Note: the PDK is modified. The flow below ran on ASAP7 with modified .lib files, in which the cells' delays, pin capacitances and power were randomly rescaled. The results are therefore not those of the original ASAP7. The other PDK files (.lef, .gds, wire RC) are unchanged.

==> config.mk <==
export PLATFORM = asap7
export DESIGN_NAME = load_store_unit_flat
export DESIGN_NICKNAME = d
export VERILOG_FILES = /design/src/rtl/load_store_unit_pkg.sv /design/src/rtl/memory_bus.sv /design/src/rtl/load_store_unit_load_extend.sv /design/src/rtl/load_store_unit.sv /design/src/flat_wrapper.sv
export SDC_FILE = /design/constraint.sdc
export NUM_CORES = 1
export LEC_CHECK = 0
export ABC_AREA = 1
export BC_NLDM_LIB_FILES = /design/modified/asap7sc7p5t_AO_RVT_FF_nldm_211120.lib /design/modified/asap7sc7p5t_INVBUF_RVT_FF_nldm_220122.lib /design/modified/asap7sc7p5t_OA_RVT_FF_nldm_211120.lib /design/modified/asap7sc7p5t_SIMPLE_RVT_FF_nldm_211120.lib /design/modified/asap7sc7p5t_SEQ_RVT_FF_nldm_220123.lib
export BUFFER_PORTS_ARGS = -buffer_cell BUFx2_ASAP7_75t_R
export CORE_ASPECT_RATIO = 0.75
export CORE_MARGIN = 0.75
export CORE_UTILIZATION = 50
export CORNER = BC
export DETAILED_ROUTE_END_ITERATION = 6
export GPL_ROUTABILITY_DRIVEN = 0
export PLACE_DENSITY = 0.77
export SLEW_MARGIN = 20
export SYNTH_ARGS = -nofsm -noshare
export SYNTH_HDL_FRONTEND = slang
export SYNTH_SLANG_ARGS = --single-unit
==> constraint.sdc <==
# times in ps, capacitances in fF
create_clock -name clk_in -period 450 [get_ports clk_in]
set_input_delay 22.5 -clock clk_in [delete_from_list [all_inputs] [get_ports clk_in]]
set_output_delay 22.5 -clock clk_in [all_outputs]
set_load 0.5 [all_outputs]
==> src/rtl/load_store_unit_pkg.sv <==
// Shared types for the load/store unit: memory access widths, RISC-V load
// funct3 codes, LSU states and the funct3 decode helpers.
package load_store_unit_pkg;

  typedef enum logic [1:0] {
    BYTE  = 2'd0,
    WORD  = 2'd1,
    DWORD = 2'd2
  } mem_width_t;

  typedef enum logic [2:0] {
    LB  = 3'd0,
    LH  = 3'd1,
    LW  = 3'd2,
    LBU = 3'd4,
    LHU = 3'd5
  } lsu_funct3_t;

  typedef enum logic [1:0] {
    IDLE,
    DISPATCH,
    WAIT,
    RESP
  } lsu_state_t;

  function automatic mem_width_t funct3_to_width(input logic [2:0] f3);
    case (f3[1:0])
      2'd0:    return BYTE;
      2'd1:    return WORD;
      default: return DWORD;
    endcase
  endfunction

  // 3, 6 and 7 have no load/store meaning
  function automatic logic funct3_legal(input logic [2:0] f3);
    return (f3[1:0] != 2'b11) && (f3 != 3'd6);
  endfunction

endpackage

==> src/rtl/memory_bus.sv <==
// Single-transaction memory bus: one-cycle dispatch strobe, then the memory
// holds busy until read_data is valid.
interface memory_bus;
  import load_store_unit_pkg::*;

  logic [31:0] addr;
  logic [31:0] write_data;
  logic [31:0] read_data;
  logic        dispatch_read;
  logic        dispatch_write;
  logic        busy;
  mem_width_t  mem_width;

  modport CONSUMER (
    output addr, write_data, dispatch_read, dispatch_write, mem_width,
    input  read_data, busy
  );

  modport PROVIDER (
    input  addr, write_data, dispatch_read, dispatch_write, mem_width,
    output read_data, busy
  );
endinterface

==> src/rtl/load_store_unit_load_extend.sv <==
// Width-masks raw memory read data and sign- or zero-extends it according to
// the load funct3.
module lsu_load_extend
  import load_store_unit_pkg::*;
(
  input  logic [31:0] rd,
  input  logic [2:0]  f3,
  output logic [31:0] data
);

  always_comb begin
    case (f3)
      LB:      data = {{24{rd[7]}}, rd[7:0]};
      LBU:     data = {24'b0, rd[7:0]};
      LH:      data = {{16{rd[15]}}, rd[15:0]};
      LHU:     data = {16'b0, rd[15:0]};
      default: data = rd;
    endcase
  end

endmodule

==> src/rtl/load_store_unit.sv <==
// Load/store unit: accepts one core request at a time and sequences it onto
// memory_bus. Define LSU_MISALIGN_TRAP_EN to reject misaligned half/word accesses.
//
// state    | meaning
// IDLE     | ready for a request when memory is not busy
// DISPATCH | one-cycle read/write strobe on the bus
// WAIT     | waiting for busy to drop, watchdog running
// RESP     | resp_valid pulse, then back to IDLE
module load_store_unit
  import load_store_unit_pkg::*;
#(
  parameter int TIMEOUT_CYCLES = 256
) (
  input  logic        clk_in,
  input  logic        rst_in,
  input  logic        req_valid,
  output logic        req_ready,
  input  logic        req_is_store,
  input  logic [2:0]  req_funct3,
  input  logic [31:0] req_addr,
  input  logic [31:0] req_wdata,
  output logic        resp_valid,
  output logic [31:0] resp_data,
  output logic        resp_error,
  memory_bus.CONSUMER bus
);

  // 256 wraps to 0 so the 8-bit down-counter still hits terminal count at 1
  localparam logic [7:0] TIMEOUT_LOAD = 8'(TIMEOUT_CYCLES);

  lsu_state_t  state;
  logic [31:0] addr_q;
  logic [31:0] wdata_q;
  logic [2:0]  f3_q;
  logic        store_q;
  logic [7:0]  tmo_cnt;
  logic        dispatch_read_q;
  logic        dispatch_write_q;
  mem_width_t  width_q;
  logic        accept;
  logic        req_err;
  logic [31:0] load_data;

  assign req_ready = !rst_in && (state == IDLE) && !bus.busy;
  assign accept    = req_valid && req_ready;

  assign bus.addr           = addr_q;
  assign bus.write_data     = wdata_q;
  assign bus.dispatch_read  = dispatch_read_q;
  assign bus.dispatch_write = dispatch_write_q;
  assign bus.mem_width      = width_q;

  always_comb begin
    req_err = !funct3_legal(req_funct3);
`ifdef LSU_MISALIGN_TRAP_EN
    if (req_funct3[1:0] == 2'd1 && req_addr[0]) req_err = 1'b1;
    if (req_funct3[1:0] == 2'd2 && req_addr[1:0] != 2'b00) req_err = 1'b1;
`endif
  end

  lsu_load_extend u_extend (
    .rd   (bus.read_data),
    .f3   (f3_q),
    .data (load_data)
  );

  // Bus address/data registers only move on a real dispatch so they hold otherwise
  always_ff @(posedge clk_in or posedge rst_in) begin
    if (rst_in) begin
      state            <= IDLE;
      addr_q           <= '0;
      wdata_q          <= '0;
      f3_q             <= '0;
      store_q          <= 1'b0;
      tmo_cnt          <= '0;
      dispatch_read_q  <= 1'b0;
      dispatch_write_q <= 1'b0;
      width_q          <= BYTE;
      resp_valid       <= 1'b0;
      resp_data        <= '0;
      resp_error       <= 1'b0;
    end else begin
      dispatch_read_q  <= 1'b0;
      dispatch_write_q <= 1'b0;
      resp_valid       <= 1'b0;
      case (state)
        IDLE: begin
          if (accept) begin
            f3_q    <= req_funct3;
            store_q <= req_is_store;
            if (req_err) begin
              state      <= RESP;
              resp_valid <= 1'b1;
              resp_error <= 1'b1;
              resp_data  <= '0;
            end else begin
              state            <= DISPATCH;
              addr_q           <= req_addr;
              wdata_q          <= req_wdata;
              width_q          <= funct3_to_width(req_funct3);
              dispatch_read_q  <= !req_is_store;
              dispatch_write_q <= req_is_store;
            end
          end
        end
        DISPATCH: begin
          tmo_cnt <= TIMEOUT_LOAD;
          state   <= WAIT;
        end
        WAIT: begin
          if (!bus.busy) begin
            state      <= RESP;
            resp_valid <= 1'b1;
            resp_error <= 1'b0;
            resp_data  <= store_q ? '0 : load_data;
          end else if (tmo_cnt == 8'd1) begin
            state      <= RESP;
            resp_valid <= 1'b1;
            resp_error <= 1'b1;
            resp_data  <= '0;
          end else begin
            tmo_cnt <= tmo_cnt - 8'd1;
          end
        end
        RESP:    state <= IDLE;
        default: state <= IDLE;
      endcase
    end
  end

endmodule
==> src/flat_wrapper.sv <==
// flat-port wrapper written by rule: the top's interface ports become plain ports
module load_store_unit_flat import load_store_unit_pkg::*;
#(
  parameter int TIMEOUT_CYCLES = 256
)
  (clk_in, rst_in, req_valid, req_ready, req_is_store, req_funct3, req_addr, req_wdata, resp_valid, resp_data, resp_error, bus_addr, bus_write_data, bus_dispatch_read, bus_dispatch_write, bus_mem_width, bus_read_data, bus_busy);
  memory_bus bus_i ();
  input  logic clk_in;
  input  logic rst_in;
  input  logic req_valid;
  output logic req_ready;
  input  logic req_is_store;
  input  logic [2:0] req_funct3;
  input  logic [31:0] req_addr;
  input  logic [31:0] req_wdata;
  output logic resp_valid;
  output logic [31:0] resp_data;
  output logic resp_error;
  output wire logic [$bits(bus_i.addr)-1:0] bus_addr;
  output wire logic [$bits(bus_i.write_data)-1:0] bus_write_data;
  output wire logic [$bits(bus_i.dispatch_read)-1:0] bus_dispatch_read;
  output wire logic [$bits(bus_i.dispatch_write)-1:0] bus_dispatch_write;
  output wire logic [$bits(bus_i.mem_width)-1:0] bus_mem_width;
  input wire logic [$bits(bus_i.read_data)-1:0] bus_read_data;
  input wire logic [$bits(bus_i.busy)-1:0] bus_busy;
  assign bus_addr = bus_i.addr;
  assign bus_write_data = bus_i.write_data;
  assign bus_dispatch_read = bus_i.dispatch_read;
  assign bus_dispatch_write = bus_i.dispatch_write;
  assign bus_mem_width = bus_i.mem_width;
  assign bus_i.read_data = bus_read_data;
  assign bus_i.busy = bus_busy;
  load_store_unit #(.TIMEOUT_CYCLES(TIMEOUT_CYCLES)) u_core (.clk_in(clk_in), .rst_in(rst_in), .req_valid(req_valid), .req_ready(req_ready), .req_is_store(req_is_store), .req_funct3(req_funct3), .req_addr(req_addr), .req_wdata(req_wdata), .resp_valid(resp_valid), .resp_data(resp_data), .resp_error(resp_error), .bus(bus_i));
endmodule
==> asap7_excerpts/config.mk <==
# From asap7/config.mk (excerpt)
# The design's config.mk overrides what is set with ?=.
export DONT_USE_CELLS          = *x1p*_ASAP7* *xp*_ASAP7*
export DONT_USE_CELLS          += SDF* ICG*
export IO_PLACER_H             ?= M4
export IO_PLACER_V             ?= M5
export PLACE_DENSITY ?= 0.60
export MIN_ROUTING_LAYER       ?= M2
export MIN_CLK_ROUTING_LAYER   ?= M4
export MAX_ROUTING_LAYER       ?= M7
==> asap7_excerpts/tech.lef <==
# From asap7/lef/asap7_tech_1x_201209.lef (excerpt)
LAYER M2
  TYPE ROUTING ;
  DIRECTION HORIZONTAL ;
  WIDTH 0.018 ;
  PITCH 0.045 0.036 ;
END M2
LAYER M3
  TYPE ROUTING ;
  DIRECTION VERTICAL ;
  PITCH 0.036 ;
  WIDTH 0.018 ;
END M3
LAYER M4
  TYPE ROUTING ;
  DIRECTION HORIZONTAL ;
  PITCH 0.048 ;
  WIDTH 0.024 ;
END M4
LAYER M5
  TYPE ROUTING ;
  DIRECTION VERTICAL ;
  PITCH 0.048 ;
  WIDTH 0.024 ;
END M5
LAYER M6
  TYPE ROUTING ;
  DIRECTION HORIZONTAL ;
  PITCH 0.064 ;
  WIDTH 0.032 ;
END M6
LAYER M7
  TYPE ROUTING ;
  DIRECTION VERTICAL ;
  PITCH 0.064 ;
  WIDTH 0.032 ;
  TYPE ROUTING ;
  DIRECTION VERTICAL ;
END M7
# From asap7/lef/asap7sc7p5t_28_R_1x_220121a.lef (excerpt)
SITE asap7sc7p5t
  CLASS CORE ;
  SIZE 0.054 BY 0.270 ;
END asap7sc7p5t
==> asap7_excerpts/setRC.tcl <==
# From asap7/setRC.tcl (excerpt)
# Resistance in kohm and capacitance in fF, per um of wire. Final timing uses extracted values instead.
set_layer_rc -layer M2 -resistance 4.62311E-02 -capacitance 1.84542E-01
set_layer_rc -layer M3 -resistance 3.63251E-02 -capacitance 1.53955E-01
set_layer_rc -layer M4 -resistance 2.03083E-02 -capacitance 1.89434E-01
set_layer_rc -layer M5 -resistance 1.93005E-02 -capacitance 1.71593E-01
set_layer_rc -layer M6 -resistance 1.18619E-02 -capacitance 1.76146E-01
set_layer_rc -layer M7 -resistance 1.25311E-02 -capacitance 1.47030E-01
set_wire_rc -signal -resistance 3.23151E-02 -capacitance 1.73323E-01
set_wire_rc -clock -resistance 5.13971E-02 -capacitance 1.44549E-01
==> asap7_excerpts/modified/cells.lib <==
/* modified .lib (not the original values) */
/* An excerpt, not the whole library; the values are the modified ones that the flow read. It holds,
   for a selection of cell families, the type with the most instances after synthesis of run 1. It
   also covers part of the worst setup path after synthesis of run 1. Some of that path's arcs have
   their delay table, with only the index points near the path's slews and loads. Of an arc's
   conditions, only those that set its delay on the path are kept. The other tables are samples, cut
   to their first index points. Units and nominal conditions, the same in each file, are given once.
   Other cells, attributes and tables are omitted. */
/* /design/modified/asap7sc7p5t_AO_RVT_FF_nldm_211120.lib (modified) */
library (asap7sc7p5t_AO_RVT_FF_nldm_211120) {
  delay_model : table_lookup;
  capacitive_load_unit (1,ff);
  leakage_power_unit : "1pW";
  time_unit : "1ps";
  voltage_unit : "1V";
  nom_voltage : 0.77;
  lu_table_template (delay_template_7x7_x1) {
    variable_1 : input_net_transition;
    variable_2 : total_output_net_capacitance;
  }
  cell (AO21x1_ASAP7_75t_R) {
    area : 0.08748;
    leakage_power () {
      value : 166.491;
    }
    pin (Y) {
      direction : output;
      function : "(A1 * A2) + (B)";
      timing () {
        related_pin : "A1";
        timing_sense : positive_unate;
        timing_type : combinational;
        cell_rise (delay_template_7x7_x1) {
          index_1 ("5, 10, 20");
          index_2 ("0.72, 1.44");
          values ( \
            "16.3663, 19.3855", \
            "17.5317, 20.5558", \
            "19.4611, 22.5406" \
          );
        }
      }
    }
    pin (A1) {
      direction : input;
      capacitance : 0.76881;
    }
    pin (A2) {
      direction : input;
      capacitance : 0.786375;
    }
    pin (B) {
      direction : input;
      capacitance : 0.786734;
    }
  }
}
/* /design/modified/asap7sc7p5t_INVBUF_RVT_FF_nldm_220122.lib (modified) */
library (asap7sc7p5t_INVBUF_RVT_FF_nldm_211120) {
  lu_table_template (delay_template_7x7_x1) {
    variable_1 : input_net_transition;
    variable_2 : total_output_net_capacitance;
  }
  power_lut_template (power_template_7x7_x1) {
    variable_1 : input_transition_time;
    variable_2 : total_output_net_capacitance;
  }
  cell (BUFx2_ASAP7_75t_R) {
    area : 0.0729;
    leakage_power () {
      value : 218.316;
    }
    pin (Y) {
      direction : output;
      function : "A";
    }
    pin (A) {
      direction : input;
      capacitance : 0.542419;
    }
  }
  cell (BUFx3_ASAP7_75t_R) {
    area : 0.08748;
    pin (Y) {
      direction : output;
      function : "A";
      timing () {
        related_pin : "A";
        timing_sense : positive_unate;
        timing_type : combinational;
        cell_rise (delay_template_7x7_x1) {
          index_1 ("10, 20, 40, 80");
          index_2 ("5.76, 11.52, 23.04, 46.08");
          values ( \
            "13.7782, 17.9178, 25.9393, 41.8433", \
            "15.9076, 20.0136, 28.0378, 43.9539", \
            "18.7672, 22.9452, 30.9338, 46.8583", \
            "22.5177, 26.7116, 34.7482, 50.6764" \
          );
        }
      }
    }
    pin (A) {
      direction : input;
      capacitance : 0.651902;
    }
  }
  cell (INVx1_ASAP7_75t_R) {
    area : 0.04374;
    leakage_power () {
      value : 54.7952;
    }
    pin (Y) {
      direction : output;
      function : "!A";
      timing () {
        related_pin : "A";
        timing_sense : negative_unate;
        timing_type : combinational;
        cell_rise (delay_template_7x7_x1) {
          index_1 ("10, 20");
          index_2 ("1.44, 2.88");
          values ( \
            "7.98289, 11.4553", \
            "10.5147, 14.6276" \
          );
        }
      }
      internal_power () {
        related_pin : "A";
        rise_power (power_template_7x7_x1) {
          index_1 ("5, 10, 20");
          index_2 ("0.72, 1.44, 2.88");
          values ( \
            "0.168603, 0.173646, 0.177783", \
            "0.162336, 0.165371, 0.168442", \
            "0.164525, 0.165711, 0.1667" \
          );
        }
      }
    }
    pin (A) {
      direction : input;
      capacitance : 0.690553;
    }
  }
  cell (INVx4_ASAP7_75t_R) {
    area : 0.08748;
    pin (Y) {
      direction : output;
      function : "!A";
      timing () {
        related_pin : "A";
        timing_sense : negative_unate;
        timing_type : combinational;
        cell_fall (delay_template_7x7_x1) {
          index_1 ("5, 10, 20");
          index_2 ("2.88, 5.76");
          values ( \
            "4.15787, 5.74258", \
            "5.16264, 7.12586", \
            "6.48839, 9.04939" \
          );
        }
      }
    }
    pin (A) {
      direction : input;
      capacitance : 2.61923;
    }
  }
}
/* /design/modified/asap7sc7p5t_OA_RVT_FF_nldm_211120.lib (modified) */
library (asap7sc7p5t_OA_RVT_FF_nldm_211120) {
  lu_table_template (delay_template_7x7_x1) {
    variable_1 : input_net_transition;
    variable_2 : total_output_net_capacitance;
  }
  power_lut_template (power_template_7x7_x1) {
    variable_1 : input_transition_time;
    variable_2 : total_output_net_capacitance;
  }
  cell (OAI21x1_ASAP7_75t_R) {
    area : 0.11664;
    leakage_power () {
      value : 167.582;
    }
    pin (Y) {
      direction : output;
      function : "(!A1 * !A2) + (!B)";
      timing () {
        related_pin : "B";
        timing_sense : negative_unate;
        timing_type : combinational;
        when : "(!A1 * A2)";
        cell_fall (delay_template_7x7_x1) {
          index_1 ("5, 10, 20, 40");
          index_2 ("11.52, 23.04, 46.08");
          values ( \
            "21.7315, 39.3832, 74.6924", \
            "22.8498, 40.4986, 75.8071", \
            "25.142, 42.804, 78.1288", \
            "29.8977, 47.5125, 82.7758" \
          );
        }
      }
      internal_power () {
        related_pin : "B";
        when : "(!A1 * A2)";
        rise_power (power_template_7x7_x1) {
          index_1 ("5, 10");
          index_2 ("0.72, 1.44, 2.88");
          values ( \
            "0.488681, 0.49813, 0.511272", \
            "0.47736, 0.483062, 0.49511" \
          );
        }
      }
    }
    pin (A1) {
      direction : input;
      capacitance : 1.5738;
    }
    pin (A2) {
      direction : input;
      capacitance : 1.37023;
    }
    pin (B) {
      direction : input;
      capacitance : 1.75119;
    }
  }
}
/* /design/modified/asap7sc7p5t_SIMPLE_RVT_FF_nldm_211120.lib (modified) */
library (asap7sc7p5t_SIMPLE_RVT_FF_nldm_250407) {
  lu_table_template (delay_template_7x7) {
    variable_1 : input_net_transition;
    variable_2 : total_output_net_capacitance;
  }
  cell (AND3x1_ASAP7_75t_R) {
    area : 0.08748;
    cell_leakage_power : 189.578;
    leakage_power () {
      value : 189.578;
    }
    pin (Y) {
      direction : output;
      function : "(A * B * C)";
      timing () {
        related_pin : "A";
        timing_sense : positive_unate;
        timing_type : combinational;
        cell_rise (delay_template_7x7) {
          index_1 ("5, 10");
          index_2 ("0.72, 1.44");
          values ( \
            "20.8447, 24.2325", \
            "22.5065, 25.8755" \
          );
        }
      }
    }
    pin (A) {
      direction : input;
      capacitance : 0.718654;
    }
    pin (B) {
      direction : input;
      capacitance : 0.673692;
    }
    pin (C) {
      direction : input;
      capacitance : 0.709959;
    }
  }
  cell (NAND2x1_ASAP7_75t_R) {
    area : 0.08748;
    cell_leakage_power : 169.413;
    leakage_power () {
      value : 169.413;
    }
    pin (Y) {
      direction : output;
      function : "(!A) + (!B)";
    }
    pin (A) {
      direction : input;
      capacitance : 1.03582;
    }
    pin (B) {
      direction : input;
      capacitance : 1.03733;
    }
  }
  cell (NAND2x2_ASAP7_75t_R) {
    area : 0.1458;
    pin (Y) {
      direction : output;
      function : "(!A) + (!B)";
      timing () {
        related_pin : "B";
        timing_sense : negative_unate;
        timing_type : combinational;
        cell_rise (delay_template_7x7) {
          index_1 ("40, 80");
          index_2 ("5.76, 11.52");
          values ( \
            "32.3571, 45.2673", \
            "43.5312, 60.4969" \
          );
        }
      }
    }
    pin (A) {
      direction : input;
      capacitance : 2.01513;
    }
    pin (B) {
      direction : input;
      capacitance : 2.13289;
    }
  }
  cell (NOR2x1_ASAP7_75t_R) {
    area : 0.08748;
    cell_leakage_power : 83.0299;
    leakage_power () {
      value : 83.0299;
    }
    pin (Y) {
      direction : output;
      function : "(!A * !B)";
    }
    pin (A) {
      direction : input;
      capacitance : 1.37269;
    }
    pin (B) {
      direction : input;
      capacitance : 1.39128;
    }
  }
  cell (NOR2x2_ASAP7_75t_R) {
    area : 0.1458;
    pin (Y) {
      direction : output;
      function : "(!A * !B)";
      timing () {
        related_pin : "B";
        timing_sense : negative_unate;
        timing_type : combinational;
        cell_rise (delay_template_7x7) {
          index_1 ("5, 10");
          index_2 ("11.52, 23.04");
          values ( \
            "25.354, 44.7917", \
            "27.3865, 46.8625" \
          );
        }
      }
    }
    pin (A) {
      direction : input;
      capacitance : 2.65647;
    }
    pin (B) {
      direction : input;
      capacitance : 2.80549;
    }
  }
  cell (OR2x2_ASAP7_75t_R) {
    area : 0.08748;
    cell_leakage_power : 308.649;
    leakage_power () {
      value : 308.649;
    }
    pin (Y) {
      direction : output;
      function : "(A) + (B)";
      timing () {
        related_pin : "A";
        timing_sense : positive_unate;
        timing_type : combinational;
        cell_rise (delay_template_7x7) {
          index_1 ("5, 10");
          index_2 ("1.44, 2.88, 5.76");
          values ( \
            "15.2836, 17.8037, 22.2465", \
            "16.9535, 19.4672, 23.9181" \
          );
        }
      }
    }
    pin (A) {
      direction : input;
      capacitance : 0.57986;
    }
    pin (B) {
      direction : input;
      capacitance : 0.577762;
    }
  }
  cell (TIEHIx1_ASAP7_75t_R) {
    area : 0.04374;
    cell_leakage_power : 1.20214;
    leakage_power () {
      value : 1.20214;
    }
    pin (H) {
      direction : output;
      function : "1";
    }
  }
  cell (XOR2x2_ASAP7_75t_R) {
    area : 0.16038;
    cell_leakage_power : 225.54;
    leakage_power () {
      value : 225.54;
    }
    pin (Y) {
      direction : output;
      function : "(A * !B) + (!A * B)";
      timing () {
        related_pin : "A";
        timing_sense : non_unate;
        timing_type : combinational;
        cell_rise (delay_template_7x7) {
          index_1 ("5, 10");
          index_2 ("1.44, 2.88, 5.76");
          values ( \
            "19.7156, 21.9221, 25.6782", \
            "20.9679, 23.178, 26.9333" \
          );
        }
      }
    }
    pin (A) {
      direction : input;
      capacitance : 1.23482;
    }
    pin (B) {
      direction : input;
      capacitance : 1.34136;
    }
  }
}
/* /design/modified/asap7sc7p5t_SEQ_RVT_FF_nldm_220123.lib (modified) */
library (asap7sc7p5t_SEQ_RVT_FF_nldm_220123) {
  lu_table_template (delay_template_7x7) {
    variable_1 : input_net_transition;
    variable_2 : total_output_net_capacitance;
  }
  power_lut_template (passive_power_template_7x1) {
    variable_1 : input_transition_time;
  }
  cell (DFFASRHQNx1_ASAP7_75t_R) {
    area : 0.37908;
    leakage_power () {
      value : 533.879;
    }
    pin (QN) {
      direction : output;
      function : "IQN";
      timing () {
        related_pin : "CLK";
        timing_sense : non_unate;
        timing_type : rising_edge;
        cell_rise (delay_template_7x7) {
          index_1 ("5, 10, 20");
          index_2 ("0.72, 1.44");
          values ( \
            "43.5938, 47.7614", \
            "45.3816, 49.5612", \
            "48.5768, 52.7569" \
          );
        }
      }
    }
    pin (CLK) {
      direction : input;
      capacitance : 0.578625;
      internal_power () {
        when : "(!D * !RESETN * !SETN * !QN)";
        rise_power (passive_power_template_7x1) {
          index_1 ("5, 10");
          values ( \
            "0.34119, 0.336253" \
          );
        }
      }
    }
    pin (D) {
      direction : input;
      capacitance : 0.716943;
    }
    pin (RESETN) {
      direction : input;
      capacitance : 0.923345;
    }
    pin (SETN) {
      direction : input;
      capacitance : 1.33913;
    }
    ff (IQN,IQNN) {
      clear : "!SETN";
      clocked_on : "CLK";
      next_state : "!D";
      preset : "!RESETN";
    }
  }
}
# results with the modified .lib
Word level (Yosys, flattened, before mapping)
Cells that the tools add are included.
{"block": "word_totals", "word_cells": 77, "inputBits": 104, "register_bits": 116}
{"block": "op_classes", "n_reduce_logical": 17, "muxes": 32, "add_sub_neg": 1, "n_eq_ne": 15}
{"op": "32-bit 2-to-1 mux", "n": 5}
{"op": "32-bit case mux with 4 select lines", "n": 1}
{"op": "32-bit case mux with 2 select lines", "n": 1}
{"op": "8-bit 2-to-1 mux", "n": 2}
{"op": "8-bit case mux with 2 select lines", "n": 1}
{"op": "1-bit 2-to-1 mux", "n": 14}
{"op": "8-bit by 1-bit == test with 1-bit output (second input constant)", "n": 1}
{"op": "2-bit 2-to-1 mux", "n": 4}
{"op": "2-bit inequality test (second input constant)", "n": 4}
{"op": "2-bit case mux with 4 select lines", "n": 1}
{"op": "8-bit by 1-bit subtractor with 8-bit output (second input constant)", "n": 1}
{"op": "3-bit == test (second input constant)", "n": 2}
{"op": "3-bit AND reduction", "n": 2}
{"op": "2-bit by 1-bit == test with 1-bit output (second input constant)", "n": 2}
{"op": "2-bit == test (second input constant)", "n": 2}
{"op": "1-bit logical AND", "n": 4}
{"op": "2-bit zero test", "n": 2}
{"op": "1-bit case mux with 2 select lines", "n": 2}
{"op": "2-bit case mux with 2 select lines", "n": 1}
{"op": "2-bit AND reduction", "n": 2}
{"op": "4-bit AND reduction", "n": 1}
{"op": "2-bit nonzero test", "n": 2}
{"op": "3-bit by 1-bit == test with 1-bit output (second input constant)", "n": 1}
{"op": "1-bit zero test", "n": 3}
{"op": "4 further kinds", "n": 4}

Depth between registers and ports, before layout
Gate-level depths: netlist of run 1.
{"block": "logic_depth", "word_depth": 6, "mapped_depth": 10, "depth_no_buf": 8}

Modules after synthesis
From an unflattened synthesis of run 1, not the netlist that was laid out.
{"block": "unflattened", "hier_cells": 655, "area_unflattened_um2": 90.338}
{"mod": "load_store_unit", "cells_each": 584, "instances": 1, "seq_area_each_um2": 43.973, "area_each_um2": 83.121}
{"mod": "lsu_load_extend", "cells_each": 71, "instances": 1, "seq_area_each_um2": 0.000, "area_each_um2": 7.217}

Worst setup path after synthesis of run 1
No wires, ideal clock.
{"block": "synth_timing", "kind": "register to register", "start": "register u_core.state[0]", "end": "register u_core.resp_data[10]", "arrival_time_ps": 225.5, "path_buffers": 2, "t_required_ps": 432.1, "path_stages_with_launch": 11, "setup_time_ps": 17.9, "slack_ps": 206.6, "cell_sequence": "DFFASRHQNx1 BUFx3 INVx4 NOR2x2 NAND2x1 INVx1 OAI21x1 NAND2x2 BUFx3 OAI21x1 OAI21x1"}
{"block": "synth_via", "elab_chain_cells": 6, "elab_cells_between_ends": 11, "cone_classes": "eq/ne (4); mux (1); reduce/logical (6)"}
{"item": "start: declaration", "line": "load_store_unit.sv:31", "rtl": "lsu_state_t state;"}
{"item": "start signal: assignment", "line": "load_store_unit.sv:70", "rtl": "state <= IDLE;"}
{"item": "start signal: assignment", "line": "load_store_unit.sv:92", "rtl": "state <= RESP;"}
{"item": "start signal: assignment", "line": "load_store_unit.sv:97", "rtl": "state <= DISPATCH;"}
{"item": "2-bit zero test", "line": "load_store_unit.sv:44, load_store_unit.sv:86"}
{"item": "1-bit logical AND (2 in a row)", "line": "load_store_unit.sv:44", "rtl": "assign req_ready = !rst_in && (state == IDLE) && !bus.busy;"}
{"item": "1-bit logical AND", "line": "load_store_unit.sv:45", "rtl": "assign accept = req_valid && req_ready;"}
{"item": "2-bit by 1-bit inequality test with 1-bit output (no source line)"}
{"item": "4-bit AND reduction (no source line)"}
{"item": "end signal: assignment", "line": "load_store_unit.sv:115", "rtl": "resp_data <= store_q ? '0 : load_data;"}
{"item": "end: declaration", "line": "load_store_unit.sv:23", "rtl": "output logic [31:0] resp_data,"}
Several ways; a longest one is shown, not always the timed one.
A chain may end at the register's enable or synchronous reset.

Worst setup path in the final report of run 1
{"block": "layout_timing", "start": "register u_core.state[0]", "end": "register u_core.resp_data[0]"}
The elaborated chain is that of the path after synthesis.

Cells and area after synthesis of run 1, for the excerpt's cell types
{"cell_type": "INVx1", "n": 208, "total_area_um2": 9.098}
{"cell_type": "OAI21x1", "n": 150, "total_area_um2": 17.496}
{"cell_type": "DFFASRHQNx1", "n": 116, "total_area_um2": 43.973}
{"cell_type": "NAND2x1", "n": 91, "total_area_um2": 7.961}
{"cell_type": "BUFx2", "n": 30, "total_area_um2": 2.187}
{"cell_type": "NOR2x1", "n": 14, "total_area_um2": 1.225}
{"cell_type": "OR2x2", "n": 6, "total_area_um2": 0.525}
{"cell_type": "BUFx3", "n": 5, "total_area_um2": 0.437}
{"cell_type": "AO21x1", "n": 4, "total_area_um2": 0.350}
{"cell_type": "AND3x1", "n": 3, "total_area_um2": 0.262}
{"cell_type": "NAND2x2", "n": 2, "total_area_um2": 0.292}
{"cell_type": "XOR2x2", "n": 1, "total_area_um2": 0.160}
{"cell_type": "NOR2x2", "n": 1, "total_area_um2": 0.146}
{"cell_type": "INVx4", "n": 1, "total_area_um2": 0.087}
{"cell_type": "TIEHIx1", "n": 1, "total_area_um2": 0.044}
{"cell_type": "other types (8)", "n": 42, "total_area_um2": 4.899}
{"cell_type": "all cells", "n": 675, "total_area_um2": 89.142}

Slew, load and delay along the worst setup path after synthesis of run 1
No wires, ideal clock.
{"block": "synth_path_start", "kind": "register to register", "launch_clock_arrival_ps": 0.0}
{"cell_type": "DFFASRHQNx1", "arc": "CLK to QN", "edges": "rise to rise", "input_transition_ps": 0.0, "load_fF": 0.65, "cell_delay_ps": 41.4}
{"cell_type": "BUFx3", "arc": "A to Y", "edges": "rise to rise", "input_transition_ps": 15.3, "load_fF": 9.99, "cell_delay_ps": 17.9}
{"cell_type": "INVx4", "arc": "A to Y", "edges": "rise to fall", "input_transition_ps": 18.0, "load_fF": 4.17, "cell_delay_ps": 7.3}
{"cell_type": "NOR2x2", "arc": "B to Y", "edges": "fall to rise", "input_transition_ps": 8.7, "load_fF": 12.67, "cell_delay_ps": 28.8}
{"cell_type": "NAND2x1", "arc": "B to Y", "edges": "rise to fall", "input_transition_ps": 53.3, "load_fF": 0.69, "cell_delay_ps": 13.2}
{"cell_type": "INVx1", "arc": "A to Y", "edges": "fall to rise", "input_transition_ps": 19.4, "load_fF": 1.75, "cell_delay_ps": 11.3}
{"cell_type": "OAI21x1", "arc": "B to Y", "edges": "rise to fall", "input_transition_ps": 14.0, "load_fF": 12.58, "cell_delay_ps": 25.4}
{"cell_type": "NAND2x2", "arc": "B to Y", "edges": "fall to rise", "input_transition_ps": 46.0, "load_fF": 8.82, "cell_delay_ps": 41.2}
{"cell_type": "BUFx3", "arc": "A to Y", "edges": "rise to rise", "input_transition_ps": 51.8, "load_fF": 13.69, "cell_delay_ps": 25.6}
{"cell_type": "OAI21x1", "arc": "A2 to Y", "edges": "rise to fall", "input_transition_ps": 24.1, "load_fF": 1.75, "cell_delay_ps": 8.7}
{"cell_type": "OAI21x1", "arc": "B to Y", "edges": "fall to rise", "input_transition_ps": 12.3, "load_fF": 0.72, "cell_delay_ps": 4.7}
{"block": "synth_path_end", "arrival_time_ps": 225.5, "t_required_ps": 432.1, "slack_ps": 206.6}

# results with the modified .lib
==> metrics.md, run 1 <==
| Metric | Value |
|---|---|
| Status | finished clean |
| Psw | 1.01 mW |
| Initial Util | 51.1% |
| Vert. Die Dim | 13.1 um |
| CTS Sinks | 116 |
| Total power | 2.67 mW |
| Setup violations, final | 0 |
| PD cells | 19,900 mW/mm2 |
| Clk pwr share | 22.8% |
| Worst hold endpoint | u_core.resp_data[30]$_DFFE_PP0P_ |
| R2R depth | 9 |
| Ys flop type | DFFASRHQNx1 |
| TritonRoute pass-1 iters | 4 |
| Die area | 221 um2 |
| Clock root buffer | BUFx4 |
| Io pins | 207 |
| CP arrival | 351 ps |
| Layout cell share with drive strength beyond 1 | 42.8% |
| Critical Path Start | u_core.state[0]$_DFFE_PP0P_ |
| # DRC | 0 |
| Detail Route Antenna Nets | 0 |
| Layout Nets | 1,331 |
| Area growth from synthesis to layout | 50.0% |
| TNS Setup | 0 ps |
| R2r setup slk | 126 ps |
| Post-synthesis xor/xnor area fraction | 0.180% |
| Total CTS buffers | 17 |
| Critical Path Max Stage Delay | 83 ps |
| IR drop worst, VDD | 9.93 mV |
| Hold path depth | 4 |
| Number of DRC markers in iteration 0 | 107 |
| Post-synthesis simple-gate area fraction | 13.1% |
| Slowest cell on the critical path | DFFASRHQNx1 |
| Post-detail-place hpwl | 1340 um |
| Top post-synthesis cells by area | DFFASRHQNx1, OAI21x1, INVx1 |
| Crit path required time | 477 ps |
| Part of the power in registers | 27.2% |
| CP cell instances | INVx4 > NOR2x2 > NAND2x1 > INVx1 > OAI21x1 > NAND2x2 > BUFx3 > OAI21x1 > OAI21x1 |
| Synth area leader | DFFASRHQNx1 |
| Hold_sp | bus_read_data[30] |
| Routed wire length per instance | 1.64 um |
| Final WS setup | 126 ps |
| Fin crit share | 71.9% |
| Max Cap Violations | 0 |
| Commonest non-fill, non-tap cell in the layout | BUFx2 |
| Core Footprint | 175 um2 |
| Minimum clock period | 324 ps |
| Synthesized flop and latch total | 116 |
| Combinational share of power | 50.0% |
| Skew-Pair Late Insertion Delay | 47 ps |
| Switching share of power | 37.9% |
| FMAX | 3090 MHz |
| Row count | 42 |
| RSZ-0062 raised after global routing | false |
| Mapped cell area | 89.1 um2 |
| Via Count | 7,763 |
| Synth Area per Inst | 0.132 um2 |
| Clock transition at the registers of the reported paths | 9 ps |
| Crit path max-delay family | simple AND/OR/NAND/NOR gates |
| Most frequent cells in the layout | BUFx2, INVx1, OAI21x1 |
| # port buffers | 206 |
| Sequential-to-total area share from yosys stat | 49.3% |
| Max-slew headroom | 26.0% |
| Worst hold path type | primary input to register |
| Worst Setup End Kind | register |
| Reg-to-Reg Start | u_core.state[0]$_DFFE_PP0P_ |
| Max-slew violations | 0 |
| Vias in the first global route | 7,487 |
| Asr flop ratio synth | 100% |
| Worst-path fanout max | 13 |
| Leakage | 152 nW |
| Via density | 5.86 |
| Largest family of logic cells by synthesized area | compound AO/OA/AOI/OAI gates |
| Antenna cell count | 0 |
| Total internal power | 1.66 mW |
| Wirelength, routed | 2180 um |
| Worst slew pin tran | 237 ps |
| Fin. Hold Viols | 0 |
| Synth unique cells | 23 |
| Total gr overflow | 0 |
| Pre-CTS setup slack | 132 ps |
| Startpoint Class | register |
| Largest net degree at the start of global routing | 68 |
| Post-Syn Instances | 675 |
| Critical path's most frequent cell | OAI21x1 |
| FF-to-FF End | u_core.resp_data[0]$_DFFE_PP0P_ |
| Area fraction in compound gates after synthesis | 24.0% |
| CTS tree | built |
| Clock skew | 4.02 ps |
| Bufs and invs on worst path | 3 |
| Critical path class | register to register |
| Post-CTS Setup Repair Bufs | 0 |
| Post-synthesis adder-cell area fraction | 0% |
| Synth top area share | 49.3% |
| First-pass GRT wire length | 3440 um |
| Max clock buf depth | 2 |
| Total track usage | 12.2% |
| Die W | 16.9 um |
| Synthesis Warnings | 1 |
| CTS H-Tree Depth | 4 |
==> area by class of cell <==
type	count	area (um2)
clock inverter	9	1.36
tie	116	5.07
multi-input combinational	313	33.3
tap	84	2.45
inverter	210	9.26
clock buffer	23	4.94
fill	752	40.8
timing repair buffer	453	33.3
sequential	116	44.0
==> synth_stat cells (all sizes together) (2+ instances only) <==
master	instances
INV	210
OAI21	150
DFFASRHQN	116
NAND2	93
BUF	35
OA211	16
NOR2	15
OA21	13
OR2	6
NAND3	5
AO21	4
AND3	3
OR4	3
AND2	2
==> routing by layer <==
layer / vias up / global-route usage, % / wire (um) / part of all wire, %
M4: 148 / 3.96 / 234 / 11
M2: 4069 / 24.5 / 679 / 31
M7: - / 0 / 0 / 0
M3: 551 / 26.9 / 1140 / 52
M5: 0 / 4.33 / 122 / 5.6
M6: 0 / 0 / 0 / 0
M1: 2995 / - / - / -
==> cell families (layout without fill, tap and decap cells) <==
logic type                Yosys count  count (layout)
other                               1             116
AOI/OAI and AO/OA                 185             185
xor gates and xnor gates            1               1
buffers and inverters             245             695
and+or+nand+nor                   127             127
DFF                               116             116
==> worst register-to-register path: cells and delay by family (launching register included) <==
kind	cells	stage delay (ps)
AOI/OAI and AO/OA	3	46
and+or+nand+nor	3	114
buffers and inverters	3	63
DFF	1	83
==> through the flow <==
step           area, um2  cells  utilization, %  hold WS, ps
6_report             134   1324            76.6        0.955
5_1_grt              134   1324            76.6       0.0872
4_1_cts              132   1304            75.8        -8.11
3_5_place_dp         110   1054            63.1         30.1
3_3_place_gp         110   1054            63.1         30.1
2_1_floorplan       94.2    790               -         18.7
==> how the worst max path moves through the flow <==
stage,endpoint,slack (ps),cells past startpoint
5_1_grt,u_core.resp_data[0]$_DFFE_PP0P_,113,9
3_5_place_dp,u_core.resp_data[0]$_DFFE_PP0P_,132,9
3_3_place_gp,u_core.resp_data[4]$_DFFE_PP0P_,135,9
6_report,u_core.resp_data[0]$_DFFE_PP0P_,126,9
2_1_floorplan,u_core.resp_data[10]$_DFFE_PP0P_,207,10
4_1_cts,u_core.resp_data[0]$_DFFE_PP0P_,129,9
==> flip-flops by register name, indices dropped and copies added (netlist names) <==
name                       cells
u_core.bus.addr               32
u_core.bus.dispatch_read       1
u_core.bus.dispatch_write      1
u_core.bus.mem_width           2
u_core.bus.write_data         32
u_core.f3_q                    3
u_core.resp_data              32
u_core.resp_error              1
u_core.resp_valid              1
u_core.state                   2
u_core.store_q                 1
u_core.tmo_cnt                 8
==> power groups by stage <==
stage	Sequential (mW)	Clock (mW)	Combinational (mW)
final	0.726	0.607	1.33
after global routing	0.733	0.622	1.39
after CTS	0.724	0.608	1.32
after detailed placement	0.730	0	1.26
after global placement	0.727	0	1.26
after floorplan	0.709	0	0.974
==> what timing repair did <==
item / in CTS / in global routing
resized for setup: 0 / 0
hold buffers: 218 / 20
hold endpoints to repair: 90 / 19
(Power assumes the default switching activity.)
==> run 2, diff against run 1 <==
clock period = 300 ps   (was 450 ps; I/O delays follow)
# results with the modified .lib
==> metrics.md, run 2 (same netlist as run 1, synthesis figures left out) <==
| Metric | Value |
|---|---|
| Core Footprint | 175 um2 (unchanged) |
| Antenna cell count | 0 (unchanged) |
| Total power | 4.21 mW (+58%) |
| Multi-input gate area | 33.3 um2 (unchanged) |
| Crit path required time | 330 ps (-148 ps) |
| CTS Sinks | 116 (unchanged) |
| Routed wire length on M3 | 1340 um (+17%) |
| PD cells | 29,900 mW/mm2 (+50%) |
| Layout Nets | 1,434 (+7.7%) |
| First-pass GRT wire length | 3540 um (+3.0%) |
| Fin. Hold Viols | 4 (+4) |
| CTS H-Tree Depth | 4 (unchanged) |
| Largest net degree at the start of global routing | 50 (-26%) |
| Pre-CTS setup slack | 38.0 ps (-93.8 ps) |
| Flip-flop and latch area | 44.0 um2 (unchanged) |
| Vert. Die Dim | 13.1 um (unchanged) |
| CP arrival | 310 ps (-41 ps) |
| Commonest non-fill, non-tap cell in the layout | BUFx2 |
| Worst hold margin | -1.69 ps (-2.65 ps) |
| Wirelength, routed | 2470 um (+13%) |
| CTS tree | built |
| Leakage | 164 nW (+8.1%) |
| Via density | 5.88 (+0.25%) |
| TritonRoute pass-1 iters | 4 (unchanged) |
| Area growth from synthesis to layout | 58.1% |
| R2r setup slk | 19 ps (-107 ps) |
| # DRC | 0 (unchanged) |
| Final WS setup | 19.4 ps (-107 ps) |
| Total track usage | 12.6% (+0.39 points) |
| # port buffers | 206 (unchanged) |
| Row count | 42 (unchanged) |
| Critical Path Start | u_core.state[1]$_DFFE_PP0P_ |
| Vias in the first global route | 7,690 (+2.7%) |
| Minimum clock period | 281 ps (-43.2 ps) |
| Final instance area | 141 um2 (+5.4%) |
| Max clock buf depth | 2 (unchanged) |
| Worst Setup End Kind | register |
| RSZ-0062 raised after global routing | false |
| Total CTS buffers | 17 (unchanged) |
| TNS Setup | 0 ps (unchanged) |
| Clock root buffer | BUFx4 |
| Failing checks | hold timing |
| Reg-to-Reg Start | u_core.state[1]$_DFFE_PP0P_ |
| Setup violations, final | 0 (unchanged) |
| Fin crit share | 93.5% (+22 points) |
| Total gr overflow | 0 (unchanged) |
| FMAX | 3560 MHz (+15%) |
| IR drop worst, VDD | 14.5 mV (+46%) |
| WL M2 | 738 um (+8.7%) |
| Initial Util | 51.1% (unchanged) |
| FILL cells | 689 (-8.4%) |
| Critical path class | register to register |
| Max Cap Violations | 0 (unchanged) |
| Worst-path fanout max | 22 (+9) |
| Routed wire length per instance | 1.73 um (+5.2%) |
| Startpoint Class | register |
| Status | finished, violations left |
| Worst hold path type | primary input to async pin |
| Detail Route Antenna Nets | 0 (unchanged) |
| Cell Area, Placed | 111 um2 (+0.58%) |
| Die area | 221 um2 (unchanged) |
| Clock transition at the registers of the reported paths | 9 ps (about the same) |
| Max-slew violations | 0 (unchanged) |
| Worst slew pin tran | 127 ps (-110 ps) |
| Io pins | 207 (unchanged) |
| Clock skew | 3.91 ps (-0.109 ps) |
| DR WL M4 | 261 um (+12%) |
| Skew-Pair Late Insertion Delay | 47 ps (about the same) |
| Util after Layout | 80.8% (+4.1 points) |
| Via Count | 8,388 (+8.1%) |
| Post-detail-place hpwl | 1350 um (+0.75%) |
| Layout cell share with drive strength beyond 1 | 47.2% (+4.4 points) |
| Max-slew headroom | 60.3% (+34 points) |
| Most frequent cells in the layout | BUFx2, INVx1, OAI21x1 |
| Die W | 16.9 um (unchanged) |
| Number of DRC markers in iteration 0 | 184 (+72%) |
[run 2: changes by cell type in the layout (fill, tap and decap cells not counted)]
cell / delta
INVx3: +1
BUFx6f: -2
INVx8: -1
BUFx3: +9
BUFx2: +95
BUFx16f: -1
INVx5: +2
[run 2: worst max-delay path: stages (launching register included)]
cell and delay (ps):
DFFASRHQNx1 72, NAND2x2 31, NOR2x1 23, NAND2x1 20, OR2x4 35, BUFx3 30, NAND2x1 22, OAI21x1 7
BUFx2 12
[run 2: timing repair]
action	4_1_cts	5_1_grt
hold endpoints to repair	131	76
hold buffers	220	113
resized for setup	0	0
setup buffers	0	0
[run 2: per-layer routing]
metal | vias to the layer above | part of all wire [%] | track usage (%)
M1 | 3201 | - | -
M2 | 4377 | 30 | 25.9
M3 | 644 | 54 | 27.0
M4 | 166 | 11 | 3.98
M5 | 0 | 5.2 | 4.88
M6 | 0 | 0 | 0
M7 | - | 0 | 0
[run 2: stage by stage]
step	instances	hold slack, ps
3_5_place_dp	1062	22.7
2_1_floorplan	790	11.2
5_1_grt	1427	-0.318
3_3_place_gp	1062	22.5
4_1_cts	1314	-25.9
6_report	1427	-1.69
[run 2: layout make-up]
class | count | share of cell area, %
tie cells | 116 | 3.60
well taps | 84 | 1.74
clock buffers | 21 | 3.18
multi-input cells | 313 | 23.7
clock inverters | 11 | 1.06
inverters | 210 | 6.57
flip-flops and latches | 116 | 31.2
repair buffers | 556 | 29.0
[run 2: path summary, 6_finish.rpt]
kind	endpoint	cells past startpoint
hold / removal	u_core.state[1]$_DFFE_PP0P_	4
hold reg to reg	u_core.resp_data[29]$_DFFE_PP0P_	3
min in group clk_in	u_core.bus.addr[1]$_DFFE_PP0P_	6
setup / recovery	u_core.bus.addr[14]$_DFFE_PP0P_	8
setup reg to reg	u_core.bus.addr[14]$_DFFE_PP0P_	8
max in group asynchronous	u_core.resp_data[8]$_DFFE_PP0P_	5
[run 2: power breakdown]
group	switching, mW	leakage, nW	internal (mW)
sequential	0.127	34.9	0.957
clock	0.311	12.2	0.553
combinational	1.15	117	1.12
==> run 3, diff against run 2 <==
CORE_MARGIN = default   (was 0.75)
CTS_BUF_LIST = BUFx4_ASAP7_75t_R   (was default)
# results with the modified .lib
==> metrics.md, run 3 (same netlist as run 1, synthesis figures left out) <==
| Metric | Value |
|---|---|
| Antenna cell count | 0 (unchanged) |
| Via density | 5.77 (-1.8%) |
| CP arrival | 292 ps (-19 ps) |
| Largest net degree at the start of global routing | 106 (+110%) |
| Setup violations, final | 0 (unchanged) |
| Final WS setup | 33.8 ps (+14.4 ps) |
| Status | finished clean |
| Critical path class | register to register |
| RSZ-0062 raised after global routing | false |
| Clock root buffer | BUFx4 |
| PD cells | 26,900 mW/mm2 (-10%) |
| Post-detail-place hpwl | 1390 um (+3.1%) |
| Max clock buf depth | 2 (unchanged) |
| Layout cell share with drive strength beyond 1 | 44.2% (-3.0 points) |
| Fin. Hold Viols | 0 (-4) |
| CTS Sinks | 116 (unchanged) |
| CTS tree | built |
| Area growth from synthesis to layout | 49.3% |
| DR WL M4 | 243 um (-6.9%) |
| Pre-CTS setup slack | 49.6 ps (+11.5 ps) |
| Startpoint Class | register |
| Leakage | 148 nW (-9.7%) |
| Total gr overflow | 0 (unchanged) |
| Total track usage | 11.4% (-1.2 points) |
| Clock skew | 2.54 ps (-1.37 ps) |
| First-pass GRT wire length | 3430 um (-3.0%) |
| Max Cap Violations | 0 (unchanged) |
| Vert. Die Dim | 13.6 um (+3.8%) |
| Vias in the first global route | 7,465 (-2.9%) |
| Detail Route Antenna Nets | 0 (unchanged) |
| Total CTS buffers | 17 (unchanged) |
| Total power | 3.58 mW (-15%) |
| Worst slew pin tran | 131 ps (+4.15 ps) |
| TNS Setup | 0 ps (unchanged) |
| FMAX | 3760 MHz (+5.4%) |
| Number of DRC markers in iteration 0 | 108 (-41%) |
| Fin crit share | 88.7% (-4.8 points) |
| Row count | 42 (unchanged) |
| Worst-path fanout max | 40 (+82%) |
| Layout Nets | 1,363 (-5.0%) |
| Worst Setup End Kind | register |
| TritonRoute pass-1 iters | 4 (unchanged) |
| Max-slew headroom | 59.0% (-1.3 points) |
| Routed wire length per instance | 1.64 um (-5.4%) |
| Resized Gates After CTS | 0 (unchanged) |
| Most frequent cells in the layout | BUFx2, INVx1, OAI21x1 |
| Skew-Pair Late Insertion Delay | 41 ps (-6 ps) |
| Commonest non-fill, non-tap cell in the layout | BUFx2 |
| Core Footprint | 175 um2 (unchanged) |
| Die area | 236 um2 (+6.9%) |
| Cell Area, Placed | 111 um2 (about the same) |
| Io pins | 207 (unchanged) |
| # DRC | 0 (unchanged) |
| IR drop worst, VDD | 12.8 mV (-11%) |
| WL M2 | 680 um (-7.9%) |
| CTS H-Tree Depth | 4 (unchanged) |
| # port buffers | 206 (unchanged) |
| Final instance area | 133 um2 (-5.6%) |
| Clock transition at the registers of the reported paths | 14 ps (+6 ps) |
| Minimum clock period | 266 ps (-14.4 ps) |
| Routed wire length on M3 | 1160 um (-13%) |
| Crit path required time | 325 ps (-4 ps) |
| Worst hold path type | primary input to register |
| Die W | 17.4 um (+3.0%) |
| Wirelength, routed | 2220 um (-10%) |
| Via Count | 7,822 (-6.7%) |
| Max-slew violations | 0 (unchanged) |
| Initial Util | 51.1% (unchanged) |
-- run 3: cell count changes in the layout (fill, tap and decap cells not counted), sizes merged --
cell     delta
BUF        -74
INV         +3
CKINVDC     -1
-- run 3: cell type report --
| type | instances | area (um2) |
|---|---|---|
| Timing Repair Buffer | 485 | 35.8 |
| Inverter | 210 | 9.26 |
| Multi-Input combinational cell | 313 | 33.3 |
| Tap cell | 84 | 2.45 |
| Tie cell | 116 | 5.07 |
| Sequential cell | 116 | 44.0 |
| Clock inverter | 13 | 1.34 |
| Fill cell | 761 | 41.4 |
| Clock buffer | 18 | 1.84 |
-- run 3: power breakdown --
part           total, mW  leakage, nW  switching [mW]  internal, mW
clock              0.478         4.86           0.268         0.210
sequential          1.08         34.9           0.122         0.953
combinational       2.02          108            1.09         0.938
total               3.58          148            1.48          2.10
-- run 3: repair_timing --
item	4_1_cts	5_1_grt
setup endpoints to repair	0	0
hold buffers	220	44
setup buffers	0	0
endpoints found under the hold margin	115	34
-- run 3: worst max-delay path, cell delays in order, from the launching register on --
cell and delay [ps]:
DFFASRHQNx1 73, NAND2x2 31, NOR2x1 22, NAND2x1 19, OR2x4 28, BUFx6f 19
NAND2x1 25, OAI21x1 8
-- run 3: per-layer routing --
layer	vias to the layer above	global-route usage [%]	share of wire, %
M7	-	0	0
M6	0	0	0
M5	0	4.55	6.0
M4	148	4.43	11
M3	505	24.1	52
M2	4111	22.7	31
M1	3058	-	-
-- run 3: stage by stage --
stage                     hold WS [ps]  utilization [%]  std cells
after floorplan                   11.2                -        790
after global placement            19.7             63.4       1060
after detailed placement          19.6             63.4       1060
after CTS                        -19.5             74.4       1311
after global routing            0.0110             76.3       1355
final                             1.94             76.3       1355
-- run 3: path summary, 6_finish.rpt --
kind                                             startpoint                                   end  slack (ps)  cells past startpoint
min                                            req_wdata[4]  u_core.bus.write_data[4]$_DFFE_PP0P_           2                      6
min in group asynchronous                            rst_in      u_core.resp_data[22]$_DFFE_PP0P_           9                      6
max in group asynchronous                            rst_in       u_core.resp_data[4]$_DFFE_PP0P_         242                      6
max                             u_core.state[1]$_DFFE_PP0P_       u_core.bus.addr[17]$_DFFE_PP0P_          34                      7
max reg2reg                     u_core.state[1]$_DFFE_PP0P_       u_core.bus.addr[17]$_DFFE_PP0P_          34                      7
min reg2reg                u_core.resp_data[11]$_DFFE_PP0P_      u_core.resp_data[11]$_DFFE_PP0P_          47                      3
